===== src/rtl/coax_tx_feeder.sv =====
`default_nettype none
// ============================================================================
// Module   : coax_tx_feeder
// Purpose  : Drains the transmit coax_buffer into framed valid/ready coax words
//            through a two-entry prefetch queue (head register plus skid).
// Revision : 1.0 - initial release
// ============================================================================
module coax_tx_feeder #(
    parameter int COUNT_WIDTH = 16,
    parameter int MAX_WORDS   = 1024,
    parameter int AUTO_START  = 1
) (
    input  logic                   clk,
    input  logic                   reset,
    input  logic [9:0]             buf_read_data,
    output logic                   buf_read_strobe,
    input  logic                   buf_empty,
    input  logic                   buf_almost_full,
    input  logic                   start,
    output logic [9:0]             tx_data,
    output logic                   tx_valid,
    input  logic                   tx_ready,
    output logic                   tx_last,
    output logic                   active,
    output logic                   frame_done,
    output logic [COUNT_WIDTH-1:0] word_count
);

    localparam logic [COUNT_WIDTH-1:0] c_max_words = COUNT_WIDTH'(MAX_WORDS);
    localparam logic [COUNT_WIDTH-1:0] c_one       = COUNT_WIDTH'(1);

    typedef enum logic [0:0] {
        IDLE   = 1'b0,
        STREAM = 1'b1
    } state_t;

    state_t                  state_q, state_d;
    logic [1:0]              occ_q, occ_d;
    logic                    inflight_q, inflight_d;
    logic [9:0]              head_q, head_d;
    logic [9:0]              skid_q, skid_d;
    logic                    end_seen_q, end_seen_d;
    logic [COUNT_WIDTH-1:0]  reads_q, reads_d;
    logic [COUNT_WIDTH-1:0]  word_count_q, word_count_d;
    logic                    frame_done_q, frame_done_d;

    logic                    w_accept;
    logic                    w_last;
    logic                    w_start;
    logic                    w_read;
    logic [1:0]              w_occ_acc;

    always_comb begin
        w_accept  = (occ_q != 2'd0) && tx_ready;
        // A word in flight would follow the head, so the head cannot be last yet.
        w_last    = (occ_q == 2'd1) && end_seen_q && !inflight_q;
        w_start   = (start || ((AUTO_START != 0) && buf_almost_full)) && !buf_empty;
        w_occ_acc = occ_q - {1'b0, w_accept};
        w_read    = (state_q == STREAM) && !end_seen_q && !buf_empty &&
                    ((w_occ_acc + {1'b0, inflight_q}) < 2'd2);

        state_d      = state_q;
        head_d       = head_q;
        skid_d       = skid_q;
        end_seen_d   = end_seen_q;
        word_count_d = word_count_q;
        frame_done_d = 1'b0;
        inflight_d   = w_read;
        reads_d      = reads_q + {{(COUNT_WIDTH-1){1'b0}}, w_read};
        occ_d        = w_occ_acc;

        if (w_accept && (occ_q == 2'd2)) begin
            head_d = skid_q;
        end
        if (inflight_q) begin
            if (w_occ_acc == 2'd0) begin
                head_d = buf_read_data;
            end else begin
                skid_d = buf_read_data;
            end
            occ_d = w_occ_acc + 2'd1;
        end

        case (state_q)
            IDLE: begin
                if (w_start) begin
                    state_d      = STREAM;
                    word_count_d = '0;
                    reads_d      = '0;
                    end_seen_d   = 1'b0;
                end
            end
            STREAM: begin
                if (w_accept && (word_count_q != '1)) begin
                    word_count_d = word_count_q + c_one;
                end
                // End check looks at this cycle's post-update queue and read state.
                end_seen_d = end_seen_q ||
                             (buf_empty && !inflight_d && (occ_d <= 2'd1)) ||
                             (reads_d == c_max_words);
                if (w_accept && w_last) begin
                    state_d      = IDLE;
                    frame_done_d = 1'b1;
                    end_seen_d   = 1'b0;
                end
            end
            default: state_d = IDLE;
        endcase
    end

    always_ff @(posedge clk) begin
        if (reset) begin
            state_q      <= IDLE;
            occ_q        <= 2'd0;
            inflight_q   <= 1'b0;
            head_q       <= '0;
            skid_q       <= '0;
            end_seen_q   <= 1'b0;
            reads_q      <= '0;
            word_count_q <= '0;
            frame_done_q <= 1'b0;
        end else begin
            state_q      <= state_d;
            occ_q        <= occ_d;
            inflight_q   <= inflight_d;
            head_q       <= head_d;
            skid_q       <= skid_d;
            end_seen_q   <= end_seen_d;
            reads_q      <= reads_d;
            word_count_q <= word_count_d;
            frame_done_q <= frame_done_d;
        end
    end

    assign buf_read_strobe = w_read;
    assign tx_data         = head_q;
    assign tx_valid        = (occ_q != 2'd0);
    assign tx_last         = w_last;
    assign active          = (state_q == STREAM);
    assign frame_done      = frame_done_q;
    assign word_count      = word_count_q;

endmodule
`default_nettype wire


===== config.mk =====
export PLATFORM = asap7
export DESIGN_NAME = coax_tx_feeder
export DESIGN_NICKNAME = d
export VERILOG_FILES = /design/src/rtl/coax_tx_feeder.sv
export SDC_FILE = /design/constraint.sdc
export NUM_CORES = 1
export LEC_CHECK = 0
export ABC_CLOCK_PERIOD_IN_PS = 550
export BUFFER_PORTS_ARGS = -buffer_cell BUFx2_ASAP7_75t_R
export CAP_MARGIN = 25
export CORE_UTILIZATION = 40
export CORNER = TC
export CTS_CLUSTER_SIZE = 30
export DETAILED_ROUTE_END_ITERATION = 8
export SETUP_SLACK_MARGIN = 40.0
export SLEW_MARGIN = 5
export SYNTH_ARGS = -nofsm -noshare
export SYNTH_HDL_FRONTEND = slang
export SYNTH_SLANG_ARGS = --single-unit
export TNS_END_PERCENT = 1

===== constraint.sdc =====
# times in ps, capacitances in fF
create_clock -name clk -period 550 [get_ports clk]
set_input_delay 55 -clock clk [delete_from_list [all_inputs] [get_ports clk]]
set_output_delay 55 -clock clk [all_outputs]
set_load 1 [all_outputs]

==> run_results.csv, run 1 <==
group,metric,value,unit
outcome,status,"finished, final reports clean",
drt,wl_per_cell,1.74,um
synth,ys_seq_area_share,38.7,%
synth,synth_ff_type,"DFFHQNx1",
layout,syn2layout_area_growth,13.1,%
layout,fillers,556,
layout,final_design_area_no_fill,49.4,um2
cts,root_buffer,"BUFx2",
layout,final_cells,460,
cts,postCtsHoldBufs,0,
synth,synth_nets,354,
synth,yosys_warnings,1,
floorplanning,std_cell_rows,38,
timing,fin_setup_tns,0,ps
layout,antenna_cells,0,
cts,cts_resized,0,
synth,synth_comb_area_leader,"simple AND/OR/NAND/NOR gates",
synth,synth_compound_area_share,20.3,%
drt,vias,2979,
floorplanning,dieArea,155,um2
placed_design,hpwl,577,um
pwr,p_per_area,4540,mW/mm2
global_routing,grt_usage,6.64,%
drt,ant_nets,0,
worst_setup_path,cp_slowest_stage_delay,94,ps
worst_setup_path,cp_max_fo,16,
synth,netlist_instances,338,
timing,max_freq,2.44,GHz
timing,fin_worst_skew,5.90,ps
placed_design,dp_cells,444,
worst_setup_path,critical_path_class,"reg -> out",
synth,synthXorXnorAreaFrac,5.87,%
drt,drtIter0Drc,75,
layout,layout_common_cells,"58 x DFFHQNx1, 58 x BUFx2, 52 x INVx1",
synth,async_reset_ff_share,0,%
timing,fin_crit,409,ps
cts,cts_setup_buffers,0,
synth,yosys.area_share.simple,27.0,%
timing,rsz0062_at_grt,"false",
global_routing,grt_pass1_wl,1300,um
timing,max_slew_margin,44.2,%
floorplanning,fp.dieH,12.5,um
run,max_cap_viol_count,0,
worst_hold_path,hp-class,"in -> reg",
drt,first_pass_iters,4,
global_routing,grt_overflow,0,
worst_setup_path,path_cells,"NOR2x1, AOI221x1, OR2x2, INVx1, BUFx2",
synth,avgSynthCellArea,0.129,um2
drt,drt_wl_total,799,um
cts,cts.sinks,58,
placed_design,numPortBuffers,46,
cts,clk_pin_slew_worst_paths,31,ps
cts,htree_num_levels,3,
floorplanning,die_w,12.5,um
cts,clk_latency,61,ps
cts,cts_max_path_buffers,2,
global_routing,grt_start_max_net_pins,25,
worst_setup_path,critPathRequiredTime,495,ps
timing,worstMarginPinSlew,179,ps
synth,synth_cell_type_count,30,
timing,finalMaxSlewViolations,0,
worst_setup_path,critPathTopFamily,"compound AO/OA/AOI/OAI gates",
placed_design,place_area,48.0,um2
synth,synthAdderAreaFrac,0,%
pwr,power.leakage,46.2,nW
floorplanning,design.core.area,107,um2
floorplanning,initial_core_util,40.9,%
worst_setup_path,slowest_stage,"AOI221x1",
worst_setup_path,start_kind,"flip-flop",
floorplanning,pin_count,47,
synth,syn_area,43.7,um2
drt,viasPerCell,6.48,
pwr,ir_worst_vdd,1.69,mV
worst_setup_path,cp.arrival,354,ps
global_routing,grt_pass1_vias,2898,
layout,drive_gt1_share,37.5,%
worst_setup_path,crit_buf_inv,2,
timing,fin_crit_sh,74.4,%
worst_setup_path,rrSetupSlack,172,ps
cts,cts_tree,"built",
timing,finalHoldViolCount,0,
timing,setup_viol,0,
cts,cts_buffers,9,
placed_design,gp_congestion,0.570,
layout,nNetsFinal,395,
drt,drc,0,
synth,synth.ff_latch_count,58,
worst_setup_path,critPathCaptureType,"output port",
-- power by group --
part | switching [mW] | internal (mW)
logic | 0.00944 | 0.00674
clock network | 0.0446 | 0.0364
registers | 0.00123 | 0.126
-- Yosys cell counts (all sizes together), types with 7 or more instances --
| cell | n | area share [%] |
|---|---|---|
| AND2 | 17 | 3.4 |
| AOI22 | 9 | 3.0 |
| NOR3 | 8 | 2.9 |
| OR2 | 10 | 2.0 |
| INV | 52 | 5.2 |
| OA21 | 23 | 5.4 |
| XNOR2 | 11 | 4.0 |
| NOR2 | 21 | 4.2 |
| AO21 | 16 | 3.2 |
| AND3 | 17 | 3.4 |
| OA211 | 12 | 3.2 |
| OR3 | 14 | 2.8 |
| BUF | 16 | 2.8 |
| AND4 | 7 | 1.6 |
| NAND2 | 8 | 1.6 |
| OR4 | 12 | 2.8 |
| DFFHQN | 58 | 39 |
-- worst paths after layout --
| kind | start | endpoint | cells past startpoint |
|---|---|---|---|
| max | occ_q[0] | buf_read_strobe | 5 |
| max reg2reg | occ_q[0] | end_seen_q | 6 |
| min | buf_read_data[7] | skid_q[7] | 2 |
| min reg2reg | word_count[15] | word_count[15] | 1 |
-- sequential cells by signal, indices dropped and copies added, names as in the netlist --
register	cells
frame_done	1
inflight_q	1
occ_q	2
end_seen_q	1
word_count	16
tx_data	10
reads_q	16
skid_q	10
active	1
-- through the flow --
stage	utilization, %	setup WS [ps]	total power, mW	hold WS (ps)
global placement	44.9	180	0.149	57.4
CTS	46.2	137	0.225	21.1
global route	46.2	121	0.231	16.6
detailed placement	44.9	177	0.149	58.1
floorplan	-	220	0.145	55.4
finish	46.2	141	0.224	23.4
-- worst register-to-register path, delay by kind of cell, from the launching register on --
family,cells,stage delay (ps)
DFF,1,75
and+or+nand+nor,3,145
AOI/OAI and AO/OA,2,111
xor gates and xnor gates,1,30
-- cell families after synthesis --
logic type | count (synthesis)
compound gates | 74
xor+xnor | 16
buf+inv | 68
flops | 58
simple gates | 122
-- area by class of cell --
type | count | area [um2] | area share, %
Multi-Input combinational cell | 212 | 23.3 | 47.1
Sequential cell | 58 | 16.9 | 34.2
Timing Repair Buffer | 46 | 3.35 | 6.79
Inverter | 52 | 2.27 | 4.60
Tap cell | 76 | 2.22 | 4.49
Clock buffer | 15 | 1.31 | 2.66
Clock inverter | 1 | 0.0729 | 0.148
-- layer usage --
metal | global-route usage (%) | vias up | wire (um) | part of all wire [%]
M1 | - | 1238 | - | -
M4 | 2.45 | 37 | 51 | 6.4
M3 | 12.0 | 104 | 359 | 45
M6 | 0 | 0 | 0 | 0
M7 | 0 | - | 0 | 0
M2 | 15.6 | 1600 | 352 | 44
M5 | 2.75 | 0 | 36 | 4.5
(Power assumes the default switching activity.)
==> run 2: changes to the inputs <==
- ABC_CLOCK_PERIOD_IN_PS: 550 -> 400
- clock period: 550 -> 400 ps (I/O delays scaled with it)
==> run 2 against run 1 <==
Against the previous run:
- core utilization rose by 0.40 points
- final cell count is 0.65% higher
- clock power rose by 40%
- first-iteration DRC count is 40% lower
- combinational power is 45% higher
- critical path depth is 1 higher
- total power rose by 39%
- largest power group unchanged
- highest routed layer unchanged
==> run_results.csv, run 2 (synthesized netlist as in run 1, its figures left out) <==
group,metric,value,unit
outcome,status,"finished, final reports clean",
floorplanning,initial_core_util,40.9,%
timing,rsz0062_at_grt,"false",
drt,drc,0,
layout,drive_gt1_share,38.0,%
cts,postCtsHoldBufs,0,
placed_design,numPortBuffers,46,
floorplanning,design.core.area,107,um2
pwr,seq_power_share,56.0,%
floorplanning,pin_count,47,
worst_hold_path,hp-class,"in -> reg",
pwr,ir_worst_vdd,1.99,mV
placed_design,hpwl,576,um
layout,final_design_area_no_fill,49.8,um2
drt,wl_per_cell,1.70,um
cts,cts.sinks,58,
layout,layout_common_cells,"58 x DFFHQNx1, 55 x BUFx2, 52 x INVx1",
drt,drtIter0Drc,45,
placed_design,place_area,48.4,um2
worst_setup_path,timing.rr.end,"end_seen_q",
floorplanning,dieArea,155,um2
worst_setup_path,critPathCaptureType,"flip-flop",
drt,drt_wl_total,788,um
worst_setup_path,cp_slowest_stage_delay,75,ps
worst_setup_path,slowest_stage,"DFFHQNx1",
pwr,clkPwrFrac,36.4,%
worst_hold_path,hold_depth,2,
run,max_cap_viol_count,0,
cts,cts_max_path_buffers,2,
cts,htree_num_levels,3,
layout,syn2layout_area_growth,14.1,%
global_routing,grt_start_max_net_pins,17,
worst_setup_path,start_kind,"flip-flop",
worst_setup_path,critical_path_class,"reg -> reg",
timing,finalHoldViolCount,0,
worst_setup_path,r2r_start,"reads_q[4]",
layout,layout_commonest_cell,"DFFHQNx1",
pwr,pwr-share-comb,7.6,%
cts,cts_setup_buffers,0,
placed_design,dp_cells,448,
timing,fin_crit_sh,86.7,%
layout,final_cells,463,
timing,max_freq,2.88,GHz
cts,clk_latency,61,ps
worst_setup_path,critPathRequiredTime,445,ps
worst_setup_path,r2r_cells,6,
worst_setup_path,cp.arrival,392,ps
worst_hold_path,worstHoldEndpoint,"skid_q[2]",
timing,fin_setup_tns,0,ps
pwr,cellInternalPower,0.236,mW
timing,finalMaxSlewViolations,0,
cts,cts_tree,"built",
pwr,switching_share,24.0,%
worst_hold_path,hp-start,"buf_read_data[2]",
layout,nNetsFinal,400,
floorplanning,std_cell_rows,38,
pwr,p_per_area,6230,mW/mm2
drt,viasPerCell,6.48,
cts,clk_pin_slew_worst_paths,31,ps
worst_setup_path,path_cells,"OR4x1, OR4x1, OR5x1, OA21x2, OR5x1, AOI211x1",
timing,setup_viol,0,
global_routing,grt_pass1_wl,1310,um
global_routing,grt_overflow,0,
global_routing,grt_pass1_vias,2899,
timing,max_slew_margin,59.9,%
layout,layout.core_utilization,46.6,%
timing,fin_crit,347,ps
worst_setup_path,rrSetupSlack,53,ps
timing,fin_worst_skew,5.15,ps
timing,worstMarginPinSlew,128,ps
floorplanning,fp.dieH,12.5,um
cts,root_buffer,"BUFx2",
cts,cts_buffers,9,
timing,fin_ws,53.3,ps
pwr,power_switching,0.0746,mW
drt,ant_nets,0,
drt,first_pass_iters,3,
layout,fillers,570,
drt,vias,2999,
placed_design,dp_worst_setup_slack,60.0,ps
layout,antenna_cells,0,
pwr,power.leakage,47.1,nW
worst_setup_path,cp_max_fo,6,
timing,whs,7.66,ps
floorplanning,die_w,12.5,um
placed_design,gp_congestion,0.582,
pwr,total_power,0.311,mW
global_routing,grt_usage,6.71,%
cts,cts_resized,0,
-- run 2: cell types whose count changed in the layout (fill, tap and decap cells not counted) --
cell    delta
BUFx2      -3
BUFx3      +5
BUFx10     +1
-- run 2: worst max-delay path by stage --
stage | from | endpoint | slack, ps
2_1_floorplan | reads_q[4] | end_seen_q | 70
3_3_place_gp | reads_q[4] | end_seen_q | 62
3_5_place_dp | reads_q[4] | end_seen_q | 60
4_1_cts | reads_q[4] | end_seen_q | 55
5_1_grt | occ_q[0] | buf_read_strobe | 41
6_report | reads_q[4] | end_seen_q | 53
-- run 2: area by class of cell --
cell class                 instances  area, um2  area share (%)
clock buffer                      13       1.30            2.60
sequential                        58       16.9            33.9
multi-input combinational        212       23.3            46.7
clock inverter                     1     0.0729           0.146
timing repair buffer              51       3.79            7.61
inverter                          52       2.27            4.57
tap                               76       2.22            4.45
-- run 2: power groups by stage --
| stage | clock network, mW | registers [mW] | logic [mW] |
|---|---|---|---|
| detailed placement | 0 | 0.182 | 0.0236 |
| finish | 0.113 | 0.174 | 0.0235 |
| global placement | 0 | 0.182 | 0.0236 |
| CTS | 0.116 | 0.174 | 0.0237 |
| floorplan | 0 | 0.181 | 0.0174 |
| global route | 0.122 | 0.174 | 0.0250 |
-- run 2: worst max-delay path, delay by kind of cell (launching register included) --
family / cells / cell delay, ps
and+or+nand+nor: 4 / 218
DFF: 1 / 75
AOI/OAI and AO/OA: 2 / 37
-- run 2: layer usage --
layer	vias to the layer above	wire length, um	track usage (%)
M7	-	0	0
M6	0	0	0
M5	0	43	3.70
M4	44	44	1.95
M3	113	362	12.2
M2	1596	337	15.2
M1	1246	-	-
==> run 3: changes to the inputs <==
- ABC_CLOCK_PERIOD_IN_PS: 400 -> 284
- clock period: 400 -> 284 ps (I/O delays scaled with it)
==> run 3 against run 2 <==
Against the previous run:
- the flow now finishes with violations (setup timing)
- global-route usage is 0.91 points higher
- largest power group unchanged
- count of clock-buffer cells in the layout unchanged
- first-iteration DRC count rose by 140%
- final cell count rose by 16%
- largest cell class unchanged
- sequential power rose by 40%
==> run_results.csv, run 3 (synthesized netlist as in run 1, its figures left out) <==
group,metric,value,unit
floorplanning,fp.dieH,12.5,um
worst_setup_path,critPathTopFamily,"simple AND/OR/NAND/NOR gates",
pwr,ir_worst_vdd,4.85,mV
pwr,power.leakage,64.3,nW
timing,fin_setup_tns,-69.6,ps
layout,syn2layout_area_growth,32.6,%
worst_setup_path,cpMostUsedCell,"OR5x1",
placed_design,hpwl,665,um
pwr,seq_power_share,51.9,%
cts,cts.sinks,58,
pwr,cellInternalPower,0.354,mW
global_routing,grt_start_max_net_pins,19,
layout,layout_common_cells,"66 x BUFx2, 58 x DFFHQNx1, 52 x BUFx3",
outcome,status,"finished with violations",
global_routing,grt_overflow,0,
pwr,total_power,0.471,mW
placed_design,gp_congestion,0.567,
worst_setup_path,critical_path_class,"reg -> reg",
layout,final_cells,536,
outcome,violations,"setup timing",
cts,cts_buffers,9,
placed_design,dp_cells,499,
pwr,pwr-share-comb,10.1,%
timing,worstMarginPinSlew,82.8,ps
floorplanning,std_cell_rows,38,
floorplanning,dieArea,155,um2
drt,viasPerCell,6.26,
timing,max_freq,3.21,GHz
floorplanning,die_w,12.5,um
timing,fin_worst_skew,6.18,ps
drt,wl_m3,432,um
timing,fin_ws,-28.0,ps
timing,fin_crit,312,ps
cts,cts_tree,"built",
global_routing,grt_pass1_vias,3257,
timing,finalHoldViolCount,0,
drt,top_layer,"M5",
placed_design,dp_worst_setup_slack,-23.8,ps
placed_design,numPortBuffers,46,
cts,clk_pin_slew_worst_paths,33,ps
worst_setup_path,slowest_stage,"DFFHQNx1",
pwr,clkPwrFrac,38.0,%
cts,clk_latency,65,ps
layout,drive_gt1_share,50.4,%
worst_setup_path,cp_max_fo,8,
worst_hold_path,hp-class,"in -> reg",
layout,layout.core_utilization,54.2,%
pwr,power_switching,0.117,mW
floorplanning,initial_core_util,40.9,%
layout,antenna_cells,0,
drt,wl_per_cell,1.68,um
worst_setup_path,crit_buf_inv,2,
layout,layout_commonest_cell,"BUFx2",
drt,drt_wl_total,903,um
drt,vias,3357,
drt,ant_nets,0,
cts,htree_num_levels,3,
drt,route.m4.wl,56,um
drt,drtIter0Drc,110,
layout,nNetsFinal,471,
timing,setup_viol,5,
worst_setup_path,cp.arrival,360,ps
worst_setup_path,path_cells,"AO21x1, AOI221x1, BUFx6f, BUFx12f, OR5x1, XOR2x2, OR5x1, AOI211x1",
cts,cts_max_path_buffers,2,
worst_setup_path,start_kind,"flip-flop",
floorplanning,pin_count,47,
run,max_cap_viol_count,0,
timing,fin_crit_sh,110,%
timing,max_slew_margin,74.1,%
floorplanning,design.core.area,107,um2
pwr,switching_share,24.9,%
timing,rsz0062_at_grt,"true",
timing,finalMaxSlewViolations,0,
global_routing,grt_pass1_wl,1470,um
pwr,p_per_area,8130,mW/mm2
cts,root_buffer,"BUFx2",
drt,drc,0,
global_routing,grt_usage,7.62,%
drt,first_pass_iters,3,
worst_setup_path,critPathCaptureType,"flip-flop",
worst_setup_path,critPathRequiredTime,332,ps
drt,wl_m2,369,um
worst_setup_path,cp_slowest_stage_delay,71,ps
## run 3: cell types whose count changed in the layout (fill, tap and decap cells not counted), moves of 3 or more
cell	before	now
INVx1	52	49
BUFx3	5	52
AND3x1	17	14
BUFx2	55	66
INVx2	0	3
BUFx6f	0	12
## run 3: cell type report
class / instances / area (um2)
Tap cell: 76 / 2.22
Fill cell: 579 / 49.0
Clock inverter: 3 / 0.219
Inverter: 52 / 2.32
Clock buffer: 13 / 1.40
Multi-Input combinational cell: 212 / 24.0
Sequential cell: 58 / 16.9
Timing Repair Buffer: 122 / 10.9
## run 3: worst paths after layout
check	from	end	slack, ps	cells after the start
hold reg to reg	tx_data[7]	tx_data[7]	66	2
hold / removal	buf_read_data[6]	skid_q[6]	10	3
setup reg to reg	occ_q[1]	end_seen_q	-28	8
setup / recovery	occ_q[1]	end_seen_q	-28	8
## run 3: stage by stage
| step | cell area, um2 | hold slack (ps) |
|---|---|---|
| floorplan | 43.7 | 47.8 |
| global placement | 53.0 | 57.4 |
| detailed placement | 53.0 | 57.3 |
| CTS | 57.5 | 7.07 |
| global route | 57.9 | 2.37 |
| finish | 57.9 | 10.5 |
## run 3: routing by layer
| layer | global-route usage [%] | up-vias |
|---|---|---|
| M6 | 0 | 0 |
| M4 | 2.45 | 43 |
| M5 | 3.92 | 0 |
| M1 | - | 1390 |
| M7 | 0 | - |
| M2 | 16.1 | 1782 |
| M3 | 14.9 | 142 |
## run 3: power groups by stage
stage / Combinational [mW] / Sequential [mW] / Clock (mW)
floorplan: 0.0245 / 0.256 / 0
CTS: 0.0464 / 0.244 / 0.182
detailed placement: 0.0397 / 0.255 / 0
finish: 0.0475 / 0.244 / 0.179
global route: 0.0499 / 0.244 / 0.191
global placement: 0.0396 / 0.255 / 0
## run 3: worst min-delay path, stage by stage
cell     delay, ps
BUFx2           15
BUFx2           19
OA211x2         30
## run 3: repair_timing
| item | CTS | global route |
|---|---|---|
| hold endpoints to repair | 22 | 0 |
| hold buffers | 13 | 0 |
| resized for setup | 33 | 8 |
| setup buffers | 8 | 0 |
| pin swaps | 46 | 31 |
| endpoints found under the setup margin | 35 | 42 |
| cloned | 0 | 0 |
